The PDK used here is IHP SG13G2 with a modified .lib file: the timing, capacitance and power values were changed, while the .lef, .gds and wire RC files are unchanged. All results below are for the modified .lib, and differ from what the original PDK gives.

$ cat config.mk
export PLATFORM = ihp-sg13g2
export DESIGN_NAME = gpio_in_debounce
export DESIGN_NICKNAME = d
export VERILOG_FILES = /design/src/rtl/gpio_debounce_bit.sv /design/src/rtl/gpio_in_debounce.sv
export SDC_FILE = /design/constraint.sdc
export NUM_CORES = 1
export LEC_CHECK = 0
export ABC_AREA = 1
export BUFFER_PORTS_ARGS = -buffer_cell sg13g2_buf_4
export CAP_MARGIN = 20
export CORE_UTILIZATION = 45
export CTS_CLUSTER_SIZE = 8
export DETAILED_ROUTE_END_ITERATION = 6
export LIB_FILES = /design/modified/sg13g2_stdcell_typ_1p20V_25C.lib
export PLACE_DENSITY = 0.66
export SLEW_MARGIN = 20
export SYNTH_ARGS = -nofsm -noshare
export SYNTH_HDL_FRONTEND = slang
export SYNTH_SLANG_ARGS = --single-unit
$ cat constraint.sdc
create_clock -name aclk -period 0.9 [get_ports aclk]
set_input_delay 0.135 -clock aclk [delete_from_list [all_inputs] [get_ports aclk]]
set_output_delay 0.135 -clock aclk [all_outputs]
set_load 0.005 [all_outputs]
$ cat src/rtl/gpio_debounce_bit.sv
// Single-bit debouncer: stability counter advanced on shared sample ticks,
// registered debounced level and one-cycle rise/fall pulses.
module gpio_debounce_bit #(
  parameter int unsigned DEBOUNCE_COUNT = 4
) (
  input  logic aclk,
  input  logic arstn,
  input  logic enable,
  input  logic tick,
  input  logic sync_i,
  input  logic rst_val,
  output logic deb_o,
  output logic rise_o,
  output logic fall_o
);

  localparam int unsigned CntWidth = $clog2(DEBOUNCE_COUNT + 1);
  localparam logic [CntWidth-1:0] CntLast = CntWidth'(DEBOUNCE_COUNT - 1);

  logic [CntWidth-1:0] cnt_q, cnt_d;
  logic                deb_q, deb_d;
  logic                rise_q, rise_d;
  logic                fall_q, fall_d;

  always_comb begin
    cnt_d = cnt_q;
    deb_d = deb_q;
    if (!enable) begin
      cnt_d = '0;
      deb_d = sync_i;
    end else if (sync_i == deb_q) begin
      // Any return to the current level discards progress, tick or not.
      cnt_d = '0;
    end else if (tick) begin
      if (cnt_q == CntLast) begin
        deb_d = sync_i;
        cnt_d = '0;
      end else begin
        cnt_d = cnt_q + 1'b1;
      end
    end
    rise_d = deb_d & ~deb_q;
    fall_d = ~deb_d & deb_q;
  end

  always_ff @(posedge aclk or negedge arstn) begin
    if (!arstn) begin
      cnt_q  <= '0;
      deb_q  <= rst_val;
      rise_q <= 1'b0;
      fall_q <= 1'b0;
    end else begin
      cnt_q  <= cnt_d;
      deb_q  <= deb_d;
      rise_q <= rise_d;
      fall_q <= fall_d;
    end
  end

  assign deb_o  = deb_q;
  assign rise_o = rise_q;
  assign fall_o = fall_q;

endmodule

$ cat src/rtl/gpio_in_debounce.sv
// GPIO input conditioning: pad synchronizer, shared sample-tick prescaler and
// per-bit debouncers producing the level for gpio_io_i plus edge pulses.
module gpio_in_debounce #(
  parameter int unsigned           GPIO_WIDTH     = 32,
  parameter int unsigned           SYNC_STAGES    = 2,
  parameter int unsigned           PRESCALE       = 100,
  parameter int unsigned           DEBOUNCE_COUNT = 4,
  parameter logic [GPIO_WIDTH-1:0] RESET_VALUE    = '0
) (
  input  logic                  aclk,
  input  logic                  arstn,
  input  logic                  enable,
  input  logic [GPIO_WIDTH-1:0] gpio_raw_i,
  output logic [GPIO_WIDTH-1:0] gpio_deb_o,
  output logic [GPIO_WIDTH-1:0] gpio_rise_o,
  output logic [GPIO_WIDTH-1:0] gpio_fall_o,
  output logic                  tick_o
);

  localparam int unsigned PreWidth = (PRESCALE > 1) ? $clog2(PRESCALE) : 1;
  localparam logic [PreWidth-1:0] PreLast = PreWidth'(PRESCALE - 1);

  logic [GPIO_WIDTH-1:0] sync_q [SYNC_STAGES];
  logic [PreWidth-1:0]   pre_q, pre_d;
  logic                  tick;
  logic                  tick_q;

  always_ff @(posedge aclk or negedge arstn) begin
    if (!arstn) begin
      for (int i = 0; i < SYNC_STAGES; i++) sync_q[i] <= RESET_VALUE;
    end else begin
      sync_q[0] <= gpio_raw_i;
      for (int i = 1; i < SYNC_STAGES; i++) sync_q[i] <= sync_q[i-1];
    end
  end

  // Prescaler parks at 0 in bypass so re-enabling starts a fresh tick period.
  always_comb begin
    tick  = enable && (pre_q == PreLast);
    pre_d = pre_q;
    if (!enable || tick) begin
      pre_d = '0;
    end else begin
      pre_d = pre_q + 1'b1;
    end
  end

  always_ff @(posedge aclk or negedge arstn) begin
    if (!arstn) begin
      pre_q  <= '0;
      tick_q <= 1'b0;
    end else begin
      pre_q  <= pre_d;
      tick_q <= tick;
    end
  end

  assign tick_o = tick_q;

  for (genvar g = 0; g < GPIO_WIDTH; g++) begin : gen_bit
    gpio_debounce_bit #(
      .DEBOUNCE_COUNT(DEBOUNCE_COUNT)
    ) u_bit (
      .aclk   (aclk),
      .arstn  (arstn),
      .enable (enable),
      .tick   (tick),
      .sync_i (sync_q[SYNC_STAGES-1][g]),
      .rst_val(RESET_VALUE[g]),
      .deb_o  (gpio_deb_o[g]),
      .rise_o (gpio_rise_o[g]),
      .fall_o (gpio_fall_o[g])
    );
  end

endmodule

$ cat ihp-sg13g2_excerpts/config.mk
# Some lines of ihp-sg13g2/config.mk
# A value set with ?= is a default, which the design's own settings replace.
export DONT_USE_CELLS += \
sg13g2_lgcp_1 \
sg13g2_sighold \
sg13g2_slgcp_1 \
sg13g2_dfrbp_2
export CORE_MARGIN ?= 17.5
export PLACE_DENSITY ?= 0.65
export MIN_ROUTING_LAYER    ?= Metal2
export MAX_ROUTING_LAYER    ?= Metal5
$ cat ihp-sg13g2_excerpts/tech.lef
# Some lines of ihp-sg13g2/lef/sg13g2_tech.lef
LAYER Metal2
  TYPE ROUTING ;
  DIRECTION VERTICAL ;
  PITCH 0.48 ;
  WIDTH 0.20 ;
END Metal2
LAYER Metal3
  TYPE ROUTING ;
  DIRECTION HORIZONTAL ;
  PITCH 0.42 ;
  WIDTH 0.20 ;
END Metal3
LAYER Metal4
  TYPE ROUTING ;
  DIRECTION VERTICAL ;
  PITCH 0.48 ;
  WIDTH 0.20 ;
END Metal4
LAYER Metal5
  TYPE ROUTING ;
  DIRECTION HORIZONTAL ;
  PITCH 0.42 ;
  WIDTH 0.20 ;
END Metal5
# Some lines of ihp-sg13g2/lef/sg13g2_stdcell.lef
SITE CoreSite
  CLASS CORE ;
  SIZE 0.48 BY 3.78 ;
END CoreSite
$ cat ihp-sg13g2_excerpts/setRC.tcl
# Some lines of ihp-sg13g2/setRC.tcl
# kohm/um and pF/um, for estimates until the routed wires are extracted.
set_layer_rc -layer Metal2 -resistance 2.53519E-03 -capacitance 1.69121E-04
set_layer_rc -layer Metal3 -resistance 1.54329E-03 -capacitance 1.82832E-04
set_layer_rc -layer Metal4 -resistance 6.31424E-04 -capacitance 1.66454E-04
set_layer_rc -layer Metal5 -resistance 6.84051E-04 -capacitance 8.57431E-05
set_wire_rc -signal -resistance 2.07259E-03 -capacitance 1.73072E-04
set_wire_rc -clock -resistance 2.48603E-03 -capacitance 1.44812E-04
$ cat ihp-sg13g2_excerpts/modified/cells.lib
/* modified .lib: these are not the original PDK's values */
/* An excerpt, not the whole library; the values are the modified ones that the flow read. It holds,
   for a selection of cell families, the type with the most instances after synthesis of run 1. Some
   cells of the worst setup path after layout of run 1 are included. Delay tables are given for some
   arcs of that path, cut to the rows and columns near its slews and loads. Further tables are
   examples, with their first few index points only. Other cells, attributes and tables are omitted.
   */
/* /design/modified/sg13g2_stdcell_typ_1p20V_25C.lib (modified) */
library (sg13g2_stdcell_typ_1p20V_25C) {
  delay_model : table_lookup;
  capacitive_load_unit (1,pf);
  leakage_power_unit : "1pW";
  time_unit : "1ns";
  voltage_unit : "1V";
  nom_voltage : 1.2;
  power_lut_template (POWER_7x7ds1) {
    variable_1 : input_transition_time;
    variable_2 : total_output_net_capacitance;
  }
  lu_table_template (TIMING_DELAY_7x7ds1) {
    variable_1 : input_net_transition;
    variable_2 : total_output_net_capacitance;
  }
  power_lut_template (passive_POWER_7x1ds1) {
    variable_1 : input_transition_time;
  }
  cell (sg13g2_a21oi_1) {
    area : 9.072;
    cell_leakage_power : 92.7264;
    pin (Y) {
      direction : "output";
      function : "!((A1*A2)+B1)";
      timing () {
        related_pin : "A1";
        timing_sense : negative_unate;
        timing_type : combinational;
        cell_rise (TIMING_DELAY_7x7ds1) {
          index_1 ("0.0186, 0.0966, 0.174");
          index_2 ("0.001, 0.0234");
          values ( \
            "0.0370591, 0.141175", \
            "0.0573918, 0.166818", \
            "0.0685219, 0.188377" \
          );
        }
      }
    }
    pin (A1) {
      direction : "input";
      capacitance : 0.00247141;
      rise_capacitance : 0.00244845;
      fall_capacitance : 0.00249437;
    }
    pin (A2) {
      direction : "input";
      capacitance : 0.00250058;
      rise_capacitance : 0.00253857;
      fall_capacitance : 0.00246259;
    }
    pin (B1) {
      direction : "input";
      capacitance : 0.0023602;
      rise_capacitance : 0.00241802;
      fall_capacitance : 0.00230239;
    }
  }
  cell (sg13g2_and2_1) {
    area : 9.072;
    cell_leakage_power : 110.088;
    pin (X) {
      direction : "output";
      function : "(A*B)";
      timing () {
        related_pin : "A";
        timing_sense : positive_unate;
        timing_type : combinational;
        cell_rise (TIMING_DELAY_7x7ds1) {
          index_1 ("0.0186, 0.0966");
          index_2 ("0.001, 0.0234, 0.039");
          values ( \
            "0.0503861, 0.102662, 0.135877", \
            "0.0748503, 0.127866, 0.161023" \
          );
        }
      }
    }
    pin (A) {
      direction : "input";
      capacitance : 0.00190692;
      rise_capacitance : 0.00190828;
      fall_capacitance : 0.00190556;
    }
    pin (B) {
      direction : "input";
      capacitance : 0.00190209;
      rise_capacitance : 0.00194212;
      fall_capacitance : 0.00186206;
    }
  }
  cell (sg13g2_buf_1) {
    area : 7.2576;
    cell_leakage_power : 155.547;
    pin (X) {
      direction : "output";
      function : "A";
    }
    pin (A) {
      direction : "input";
      capacitance : 0.00185598;
      rise_capacitance : 0.00188004;
      fall_capacitance : 0.00183192;
    }
  }
  cell (sg13g2_buf_2) {
    area : 9.072;
    pin (X) {
      direction : "output";
      function : "A";
      timing () {
        related_pin : "A";
        timing_sense : positive_unate;
        timing_type : combinational;
        cell_rise (TIMING_DELAY_7x7ds1) {
          index_1 ("0.0186, 0.0966, 0.174");
          index_2 ("0.001, 0.0468");
          values ( \
            "0.0543863, 0.122416", \
            "0.0907031, 0.159781", \
            "0.114201, 0.184716" \
          );
        }
      }
    }
    pin (A) {
      direction : "input";
      capacitance : 0.00214779;
      rise_capacitance : 0.00218366;
      fall_capacitance : 0.00211193;
    }
  }
  cell (sg13g2_dfrbpq_1) {
    area : 48.9888;
    cell_leakage_power : 551.357;
    pin (Q) {
      direction : "output";
      function : "IQ";
    }
    pin (CLK) {
      direction : "input";
      capacitance : 0.00199417;
      rise_capacitance : 0.00213793;
      fall_capacitance : 0.00182645;
      internal_power () {
        rise_power (passive_POWER_7x1ds1) {
          index_1 ("0.0186, 0.0966");
          values ( \
            "0.00762229, 0.00735574" \
          );
        }
      }
    }
    pin (D) {
      direction : "input";
      capacitance : 0.00102213;
      rise_capacitance : 0.00101486;
      fall_capacitance : 0.0010294;
    }
    pin (RESET_B) {
      direction : "input";
      capacitance : 0.0036624;
      rise_capacitance : 0.00366954;
      fall_capacitance : 0.00365643;
    }
    ff (IQ,IQN) {
      clear : "RESET_B'";
      clocked_on : "CLK";
      next_state : "D";
    }
  }
  cell (sg13g2_dfrbpq_2) {
    area : 50.8032;
    pin (Q) {
      direction : "output";
      function : "IQ";
      timing () {
        related_pin : "CLK";
        timing_sense : non_unate;
        timing_type : rising_edge;
        cell_rise (TIMING_DELAY_7x7ds1) {
          index_1 ("0.0186, 0.0966");
          index_2 ("0.001, 0.0468, 0.078");
          values ( \
            "0.142357, 0.203358, 0.240383", \
            "0.174274, 0.235267, 0.272264" \
          );
        }
      }
    }
    pin (CLK) {
      direction : "input";
      capacitance : 0.00200092;
      rise_capacitance : 0.00214493;
      fall_capacitance : 0.00183291;
    }
    pin (D) {
      direction : "input";
      capacitance : 0.00102476;
      rise_capacitance : 0.0010176;
      fall_capacitance : 0.00103193;
    }
    pin (RESET_B) {
      direction : "input";
      capacitance : 0.00369412;
      rise_capacitance : 0.00370158;
      fall_capacitance : 0.0036879;
    }
    ff (IQ,IQN) {
      clear : "RESET_B'";
      clocked_on : "CLK";
      next_state : "D";
    }
  }
  cell (sg13g2_inv_1) {
    area : 5.4432;
    cell_leakage_power : 62.3732;
    pin (Y) {
      direction : "output";
      function : "!(A)";
      timing () {
        related_pin : "A";
        timing_sense : negative_unate;
        timing_type : combinational;
        cell_fall (TIMING_DELAY_7x7ds1) {
          index_1 ("0.0186, 0.0966, 0.174");
          index_2 ("0.001, 0.0234, 0.039");
          values ( \
            "0.0171001, 0.0620475, 0.0916829", \
            "0.0341284, 0.101351, 0.133715", \
            "0.0433498, 0.13063, 0.168708" \
          );
        }
      }
      internal_power () {
        related_pin : "A";
        rise_power (POWER_7x7ds1) {
          index_1 ("0.0186, 0.0966, 0.174");
          index_2 ("0.001, 0.0234");
          values ( \
            "0.00159429, 0.00205016", \
            "0.00159382, 0.00179639", \
            "0.00178647, 0.00173791" \
          );
        }
      }
    }
    pin (A) {
      direction : "input";
      capacitance : 0.00200722;
      rise_capacitance : 0.00204344;
      fall_capacitance : 0.001971;
    }
  }
  cell (sg13g2_nand2_1) {
    area : 7.2576;
    cell_leakage_power : 61.7467;
    pin (Y) {
      direction : "output";
      function : "!(A*B)";
      timing () {
        related_pin : "B";
        timing_sense : negative_unate;
        timing_type : combinational;
        cell_rise (TIMING_DELAY_7x7ds1) {
          index_1 ("0.0186, 0.0966");
          index_2 ("0.001, 0.0234");
          values ( \
            "0.0235664, 0.0803109", \
            "0.0464906, 0.118791" \
          );
        }
      }
    }
    pin (A) {
      direction : "input";
      capacitance : 0.0023376;
      rise_capacitance : 0.00237139;
      fall_capacitance : 0.00230382;
    }
    pin (B) {
      direction : "input";
      capacitance : 0.00241228;
      rise_capacitance : 0.00250778;
      fall_capacitance : 0.00231676;
    }
  }
  cell (sg13g2_nand3b_1) {
    area : 12.7008;
    pin (Y) {
      direction : "output";
      function : "!(!A_N*B*C)";
      timing () {
        related_pin : "C";
        timing_sense : negative_unate;
        timing_type : combinational;
        cell_fall (TIMING_DELAY_7x7ds1) {
          index_1 ("0.0186, 0.0966");
          index_2 ("0.001, 0.0234");
          values ( \
            "0.0536089, 0.174717", \
            "0.0758473, 0.201986" \
          );
        }
      }
    }
    pin (A_N) {
      direction : "input";
      capacitance : 0.00180027;
      rise_capacitance : 0.00182454;
      fall_capacitance : 0.001776;
    }
    pin (B) {
      direction : "input";
      capacitance : 0.0024082;
      rise_capacitance : 0.00249382;
      fall_capacitance : 0.00232258;
    }
    pin (C) {
      direction : "input";
      capacitance : 0.00242177;
      rise_capacitance : 0.00252003;
      fall_capacitance : 0.00232351;
    }
  }
  cell (sg13g2_nor2_1) {
    area : 7.2576;
    cell_leakage_power : 87.8989;
    pin (Y) {
      direction : "output";
      function : "!(A+B)";
      internal_power () {
        related_pin : "B";
        rise_power (POWER_7x7ds1) {
          index_1 ("0.0186, 0.0966");
          index_2 ("0.001, 0.0234, 0.039");
          values ( \
            "0.00154586, 0.001835, 0.00183673", \
            "0.00148813, 0.00165971, 0.00168429" \
          );
        }
      }
    }
    pin (A) {
      direction : "input";
      capacitance : 0.00291905;
      rise_capacitance : 0.00289169;
      fall_capacitance : 0.00294641;
    }
    pin (B) {
      direction : "input";
      capacitance : 0.0028023;
      rise_capacitance : 0.00287306;
      fall_capacitance : 0.00273153;
    }
  }
  cell (sg13g2_nor2_2) {
    area : 10.8864;
    pin (Y) {
      direction : "output";
      function : "!(A+B)";
      timing () {
        related_pin : "A";
        timing_sense : negative_unate;
        timing_type : combinational;
        cell_rise (TIMING_DELAY_7x7ds1) {
          index_1 ("0.0186, 0.0966, 0.174");
          index_2 ("0.0234, 0.039, 0.0648");
          values ( \
            "0.0669079, 0.0954828, 0.142532", \
            "0.0862457, 0.115322, 0.162638", \
            "0.10126, 0.132032, 0.18029" \
          );
        }
      }
    }
    pin (A) {
      direction : "input";
      capacitance : 0.00557119;
      rise_capacitance : 0.0055273;
      fall_capacitance : 0.00561508;
    }
    pin (B) {
      direction : "input";
      capacitance : 0.00538015;
      rise_capacitance : 0.00552108;
      fall_capacitance : 0.00523921;
    }
  }
  cell (sg13g2_nor2b_2) {
    area : 12.7008;
    pin (Y) {
      direction : "output";
      function : "!(A+!B_N)";
      timing () {
        related_pin : "A";
        timing_sense : negative_unate;
        timing_type : combinational;
        cell_rise (TIMING_DELAY_7x7ds1) {
          index_1 ("0.0186, 0.0966");
          index_2 ("0.001, 0.0468");
          values ( \
            "0.0193548, 0.105158", \
            "0.0323223, 0.127413" \
          );
        }
      }
    }
    pin (A) {
      direction : "input";
      capacitance : 0.00544478;
      rise_capacitance : 0.00559486;
      fall_capacitance : 0.00529472;
    }
    pin (B_N) {
      direction : "input";
      capacitance : 0.00257325;
      rise_capacitance : 0.00261602;
      fall_capacitance : 0.00253048;
    }
  }
  cell (sg13g2_xnor2_1) {
    area : 14.5152;
    cell_leakage_power : 181.133;
    pin (Y) {
      direction : "output";
      function : "!(A^B)";
      timing () {
        related_pin : "A";
        timing_sense : non_unate;
        timing_type : combinational;
        cell_rise (TIMING_DELAY_7x7ds1) {
          index_1 ("0.0186, 0.0966, 0.174");
          index_2 ("0.001, 0.0234");
          values ( \
            "0.0495005, 0.169638", \
            "0.0745634, 0.198911", \
            "0.090133, 0.224194" \
          );
        }
      }
    }
    pin (A) {
      direction : "input";
      capacitance : 0.00421634;
      rise_capacitance : 0.00424124;
      fall_capacitance : 0.00419145;
    }
    pin (B) {
      direction : "input";
      capacitance : 0.00381623;
      rise_capacitance : 0.00383221;
      fall_capacitance : 0.00380026;
    }
  }
}
The following results are with the modified .lib, not the original.
# After elaboration in Yosys (flattened, before gate mapping)
# Index checks and enable logic that the tools add are counted.
classes:
  magnitude_cmp: 0
  reduce_logical: 3
  n_bitwise: 128
  muxes: 257
  eq_ne: 97
  addsub: 33
  div_mod_pow: 0
  shift: 0
  mul: 0
ops:
  columns: ["op", "count"]
  rows:
  - ["$mux 3", 128]
  - ["$mux 1", 128]
  - ["$add 3x1->3 const B", 32]
  - ["$eq 3x2->1 const B", 32]
  - ["$ne 3x1->1 const B", 32]
  - ["$and 1x1->1", 64]
  - ["$not 1->1", 64]
  - ["$eq 1x1->1", 32]
  - ["$add 7x1->7 const B", 1]
  - ["$eq 7x7->1 const B", 1]
  - ["$mux 7", 1]
  - ["$logic_and 1x1->1", 1]
  - ["$logic_not 1->1", 1]
  - ["$logic_or 1x1->1", 1]
totals:
  reg_bits: 264
  output_inout_bits: 97
  rom_bits: 0
  ram_bits: 0
  inputBits: 35
  n_memories: 0
  elab_cells: 650
  latch_bits: 0

# Depth between registers and ports, before layout
# Gate-level depths: netlist of run 1.
logic_depth:
  depth_word: 7
  mapped_depth: 12
  depth_no_buf: 8

# Worst setup path before layout of run 1
# Ideal clock, no wire load.
synth_timing:
  path_kind: "register to register"
  start: "register pre_q[0]"
  end: "register gen_bit[1].u_bit.deb_q"
  setup_time_ns: 0.096
  required_time_ns: 0.804
  path_slack_ns: 0.120
  stages_incl_launch_ff: 12
  synth_period_minus_slack_ns: 0.780
  n_path_buf: 4
  arrival_time_ns: 0.685
  path_cell_list: "dfrbpq_1 nor2b_2 nand2_2 buf_4 nor2_2 buf_8 nor2_2 buf_16 buf_16 nor3_2 nor2_1 inv_1"
synth_between:
  elab_chain_cells: 5
synth_rtl:
  columns: ["item", "line_no", "text"]
  rows:
  - ["start: declaration", "gpio_in_debounce.sv:24", "logic [PreWidth-1:0] pre_q, pre_d;"]
  - ["start signal: assignment", "gpio_in_debounce.sv:53", "pre_q <= pre_d;"]
  - ["$eq 7x7->1", "gpio_in_debounce.sv:39", "tick = enable && (pre_q == PreLast);"]
  - ["$logic_and 1x1->1", "gpio_in_debounce.sv:39", null]
  - ["$mux 1", "gpio_debounce_bit.sv:34", "end else if (tick) begin"]
  - ["$mux 1", "gpio_debounce_bit.sv:31", "end else if (sync_i == deb_q) begin"]
  - ["$mux 1", "gpio_debounce_bit.sv:28", "if (!enable) begin"]
  - ["end signal: assignment", "gpio_debounce_bit.sv:49", "deb_q <= rst_val;"]
  - ["end: declaration", "gpio_debounce_bit.sv:21", "logic deb_q, deb_d;"]
# No other way between the ends.
# A chain may end at the register's enable or synchronous reset.

# Worst setup path in the final report of run 1
layout_timing:
  start: "register pre_q[1]"
  end: "register gen_bit[12].u_bit.cnt_q[1]"
layout_between:
  elab_chain_cells: 3
layout_rtl:
  columns: ["item", "line_no", "text"]
  rows:
  - ["$eq 7x7->1", "gpio_in_debounce.sv:39", null]
  - ["$logic_and 1x1->1", "gpio_in_debounce.sv:39", null]
  - ["$ne 3x1->1 (no line)", null, null]
  - ["end signal: assignment", "gpio_debounce_bit.sv:53", "cnt_q <= cnt_d;"]
  - ["end: declaration", "gpio_debounce_bit.sv:20", "logic [CntWidth-1:0] cnt_q, cnt_d;"]
# No other way between the ends.

# Use of the excerpt's cells after synthesis of run 1
synth_cells_by_type:
  columns: ["cell_type", "count", "area_um2"]
  rows:
  - ["dfrbpq_1", 264, 12933.0]
  - ["nor2_1", 264, 1916.0]
  - ["inv_1", 219, 1192.1]
  - ["buf_1", 104, 754.8]
  - ["nand2_1", 87, 631.4]
  - ["a21oi_1", 77, 698.5]
  - ["buf_2", 13, 117.9]
  - ["and2_1", 4, 36.3]
  - ["xnor2_1", 3, 43.5]
  - ["nand3b_1", 3, 38.1]
  - ["nor2_2", 2, 21.8]
  - ["nor2b_2", 1, 12.7]
  - ["types not in the excerpt (11)", 343, 3605.2]
  - ["total", 1384, 22001.4]

# Worst setup path after layout of run 1, arc by arc
# Loads are pin plus wire capacitance. Wire resistance can move a delay away from a plain table lookup.
layout_path_start:
  path_kind: "register to register"
  launch_clock_arrival_ns: 0.2707
layout_path_arcs:
  columns: ["cell_type", "pins", "edges", "input_wire_delay_ns", "input_transition_ns", "output_load_pF", "cell_delay_ns"]
  rows:
  - ["dfrbpq_2", "CLK -> Q", "rise -> rise", 0.0000, 0.0223, 0.0099, 0.1557]
  - ["inv_1", "A -> Y", "rise -> fall", 0.0000, 0.0294, 0.0065, 0.0313]
  - ["nor2b_2", "A -> Y", "fall -> rise", 0.0000, 0.0236, 0.0146, 0.0458]
  - ["nand2_2", "A -> Y", "rise -> fall", 0.0002, 0.0477, 0.0106, 0.0519]
  - ["nor2_2", "A -> Y", "fall -> rise", 0.0001, 0.0416, 0.0416, 0.1058]
  - ["buf_4", "A -> X", "rise -> rise", 0.0003, 0.1161, 0.0202, 0.1319]
  - ["buf_2", "A -> X", "rise -> rise", 0.0003, 0.0389, 0.0236, 0.0974]
  - ["nand3b_1", "C -> Y", "rise -> fall", 0.0003, 0.0563, 0.0042, 0.0820]
  - ["nand2_1", "B -> Y", "fall -> rise", 0.0000, 0.0613, 0.0035, 0.0433]
layout_path_end:
  arrival_time_ns: 1.0171
  required_time_ns: 1.0707
  path_slack_ns: 0.0535

The following results are with the modified .lib, not the original.
==> impl_metrics.ini, run 1 <==
[setup_path]
worstPathRequired_ns = 1.07
critical_register_to_register_path_startpoint = pre_q[1]$_DFF_PN0_
timing_worst_setup_path_type = flop to flop
crit_fanout = 6
r2r_slack_ns = 0.05
startpoint = pre_q[1]$_DFF_PN0_
regToRegEndpoint = gen_bit[12].u_bit.cnt_q[1]$_DFFE_PN0P_
cp_data_arrival_time_ns = 1.02
cp-endpoint = gen_bit[12].u_bit.cnt_q[1]$_DFFE_PN0P_
critPathCaptureType = flop
worst_setup_path_start_kind = flop
ff2ff_path_depth = 8

[cells_and_area]
final_area_um2 = 26500
flow.area_growth_from_synthesis_pct = 20.5
finish.net_count = 1637
drive_above_1_share_pct = 18.3
n_antenna_cell = 0
utilization_pct = 54.8

[sta]
final_max_slew_viol_count = 0
grt_setup_unrepaired = true
final_cycle_utilization_of_the_critical_path_pct = 94.1
max_slew.worst_pin.slew_ns = 0.183
finalSetupViolations = 0
fanout_violations = 0
post-route-min-period_ns = 0.846
relSlewSlack_pct = 92.7
fin_setup_tns_ns = 0
final-hold-violation-count = 0
maxClockFrequency_ghz = 1.18
timing.clock.skew_ns = 0.00793
timing.final.ws_setup_ns = 0.0535

[synthesis]
synthTopCellsByArea = dfrbpq_1 59%, nor2_1 8.7%, nor3_1 6.0%, inv_1 5.4%, nor2b_1 3.7%
synth_cell_types = 23
syn_avg_cell_area_um2 = 15.9
synthesis.area_um2 = 22000
synthDominantAreaCellType = dfrbpq_1
syn_inst = 1384
synth.ff_latch_count = 264
ys.warnings.count = 1
sequential_share_of_the_synthesized_area_pct = 58.8
mappedNetlistNets = 1419
yosys.area.top_type_share_pct = 58.8

[grt]
grt_max_degree = 9
first_pass_grt_wire_length_um = 57300
grt_usage_pct = 7.17
grt_remaining_overflow = 0
grt_pass1_vias = 9139
initial_antenna_violation_count = 0

[place]
routability_driven_placement_congestion_ratio = 0.497
hpwl_um = 27000
dpl_cell_area_um2 = 23700
dpl_worst_slack_ns = -0.0597
port_buffers = 131

[clock_network]
buffer_levels_on_the_longest_clock_path = 3
clkSinkCount = 264
clock-root-buffer = buf_8
worst_setup_hold_path_clk_slew_ns = 0.02
numCtsBuffers = 42
cts_tree = done
h-tree-depth = 3
worstSkewPairLatency_ns = 0.28

[route]
drtAntennaViolNets = 0
ratio_of_routed_vias_to_standard_cells = 5.47
via_count_of_the_routed_design = 8795
postRouteWirelength_um = 35400
first_iter_violations = 379
detailedRoute.firstPassIterationCount = 4
wl_per_instance_um = 22.0
drc_violations = 0

[pwr]
netSwitchingPower_uw = 3620
power_density_nw_per_um2 = 732
power.switching_fraction_pct = 18.7
sequentialPowerShare_pct = 58.2
worst_ir_drop_vdd_mv = 10.1
internal-power_uw = 15800
combinationalPowerShare_pct = 5.6
total_power_uw = 19400
static-leakage-power_uw = 2.10
p_clk_share_pct = 36.2

[floorplan]
standard_cell_row_count = 58
core_area_um2 = 48400
floorplan_die_width_um = 256
die_area_um2 = 65600
tap-cell-count = 0
start_util_pct = 45.4
die_h_um = 256
boundaryPins = 132

[run]
max_cap_check_violation_count = 0

[run_status]
outcome = finished clean

[min_path]
hold_class = input pin to async pin
## synthesized netlist by cell type, drive strengths merged
master,instances
nor2,266
nor3,172
nand3,54
buf,135
a21oi,77
nand2,88
nand3b,3
and2,4
xnor2,3
dfrbpq,264
a21o,4
inv,223
nor2b,91
## power groups by stage
| stage | clock, uW | sequential, uW | combinational [uW] |
|---|---|---|---|
| 6_report | 7020 | 11300 | 1080 |
| 2_1_floorplan | 0 | 11300 | 567 |
| 4_1_cts | 7180 | 11300 | 1110 |
| 3_3_place_gp | 0 | 11400 | 1020 |
| 5_1_grt | 7590 | 11300 | 1250 |
| 3_5_place_dp | 0 | 11400 | 1050 |
## worst min-delay path by stage
stage                     slack (ns)                 start              endpoint  cells past startpoint
after floorplan                 0.15  sync_q[32]$_DFF_PN0_   sync_q[0]$_DFF_PN0_                      0
after global placement          0.15  sync_q[57]$_DFF_PN0_  sync_q[25]$_DFF_PN0_                      0
after detailed placement        0.15  sync_q[47]$_DFF_PN0_  sync_q[15]$_DFF_PN0_                      0
after CTS                       0.05                 arstn  sync_q[49]$_DFF_PN0_                      1
after global routing            0.04                 arstn  sync_q[52]$_DFF_PN0_                      1
final                           0.06                 arstn  sync_q[49]$_DFF_PN0_                      1
## cells in the final DEF (no fill, tap or decap), drive strengths merged
| cell | instances |
|---|---|
| nor2b | 91 |
| a21oi | 77 |
| buf | 326 |
| nor3 | 172 |
| nand2 | 88 |
| nor2 | 266 |
| dfrbpq | 264 |
| a21o | 4 |
| and2 | 4 |
| nand3b | 3 |
| inv | 223 |
| xnor2 | 3 |
| dlygate4sd3 | 32 |
| nand3 | 54 |
## layer usage
layer   share of wire, %  wire [um]  vias up  global-route usage (%)
Metal5                 0          0        -                       0
Metal4              0.83        293        0                  0.0462
Metal3                45      15800       85                    11.6
Metal2                55      19300     3857                    17.6
Metal1                 -          -     4853                       -
## area by class of cell
class / instances / area, um2
Clock buffer: 49 / 2030
Fill cell: 2568 / 21900
Inverter: 223 / 1230
Multi-Input combinational cell: 762 / 6560
Sequential cell: 264 / 12900
Timing Repair Buffer: 309 / 3760
## flip-flops by register name, summed over array words and instances, names as in the netlist
register,cells
pre_q,7
gen_bit.u_bit.fall_o,32
sync_q,64
gen_bit.u_bit.deb_o,32
tick_o,1
gen_bit.u_bit.cnt_q,96
gen_bit.u_bit.rise_o,32
## repair_timing
item	CTS	global route
resized for setup	3	42
hold buffers	32	0
pin swaps	0	1
setup buffers	0	3
endpoints found under the hold margin	32	0
setup endpoints to repair	25	149
## critical path, stage by stage, from the launching register on
cell and delay [ns]:
dfrbpq_2 0.16, inv_1 0.03, nor2b_2 0.05, nand2_2 0.05
nor2_2 0.11, buf_4 0.13, buf_2 0.10, nand3b_1 0.08
nand2_1 0.04
## kinds of logic (layout without fill, tap and decap cells)
group,Yosys count,count (layout),share of synthesized area (%)
AND/OR/NAND/NOR,678,678,26.0
buffers and inverters,358,581,11.6
flip-flops,264,264,58.8
AO/OA/AOI/OAI,81,81,3.41
XOR/XNOR,3,3,0.198
## per-stage QoR
step,cells,hold WS [ns]
floorplan,1384,0.154
global placement,1523,0.155
detailed placement,1523,0.155
CTS,1604,0.0477
global route,1607,0.0353
finish,1607,0.0585
Power figures use the tool's default switching activity.
==> inputs of run 2 (changes only) <==
- CORE_UTILIZATION: 45 -> unset
- PLACE_DENSITY: 0.66 -> unset
- SYNTH_HIERARCHICAL: unset -> 1
The following results are with the modified .lib, not the original.
==> impl_metrics.ini, run 2 <==
[run_status]
outcome = stopped before the end
stop_stage = 1_2_yosys
first_err = ERROR: Found 32 problems in 'check -assert'.

[synthesis]
post_synth_most_frequent_cells = 232 x dfrbpq_1, 192 x nor2b_1, 136 x nor2_1
yosys-mux-area-fraction_pct = 0
yosysChipArea_um2 = 16800
synth.ff_latch_count = 232
synth_cell_types = 17
area_fraction_in_compound_gates_after_synthesis_pct = 2.42
synth_comb_area_leader = simple AND/OR/NAND/NOR gates
synthDominantAreaCellType = dfrbpq_1
synth_xor_xnor_area_share_pct = 2.77
synthTopCellsByArea = dfrbpq_1 68%, nor2b_1 10%, nor2_1 5.9%, inv_1 3.3%, xnor2_1 2.8%
yosys.area.top_type_share_pct = 67.8
synth_simple_gate_area_share_pct = 23.6
yosys_cell_count = 841
library_cell_with_the_highest_instance_count_after_synthesis = dfrbpq_1
sequential_share_of_the_synthesized_area_pct = 67.8
ys.warnings.count = 0
synth_flop_cell = dfrbpq_1
-- run 2: cell types whose count changed after synthesis, moves of 22 or more --
cell,delta
nor2_1,-128
nor3_1,-140
xnor2_1,+29
nand2_2,+34
a21oi_1,-77
nand3_1,-22
a21o_1,+28
nor2b_2,+31
nand2_1,-86
dfrbpq_1,-32
nor3_2,-23
buf_1,-104
inv_1,-117
nor2b_1,+102
-- run 2: cell families after synthesis --
| kind of cell | count (synthesis) |
|---|---|
| AND/OR/NAND/NOR | 441 |
| flip-flops | 232 |
| buffers and inverters | 103 |
| AO/OA/AOI/OAI | 32 |
| XOR/XNOR | 32 |
| other | 1 |
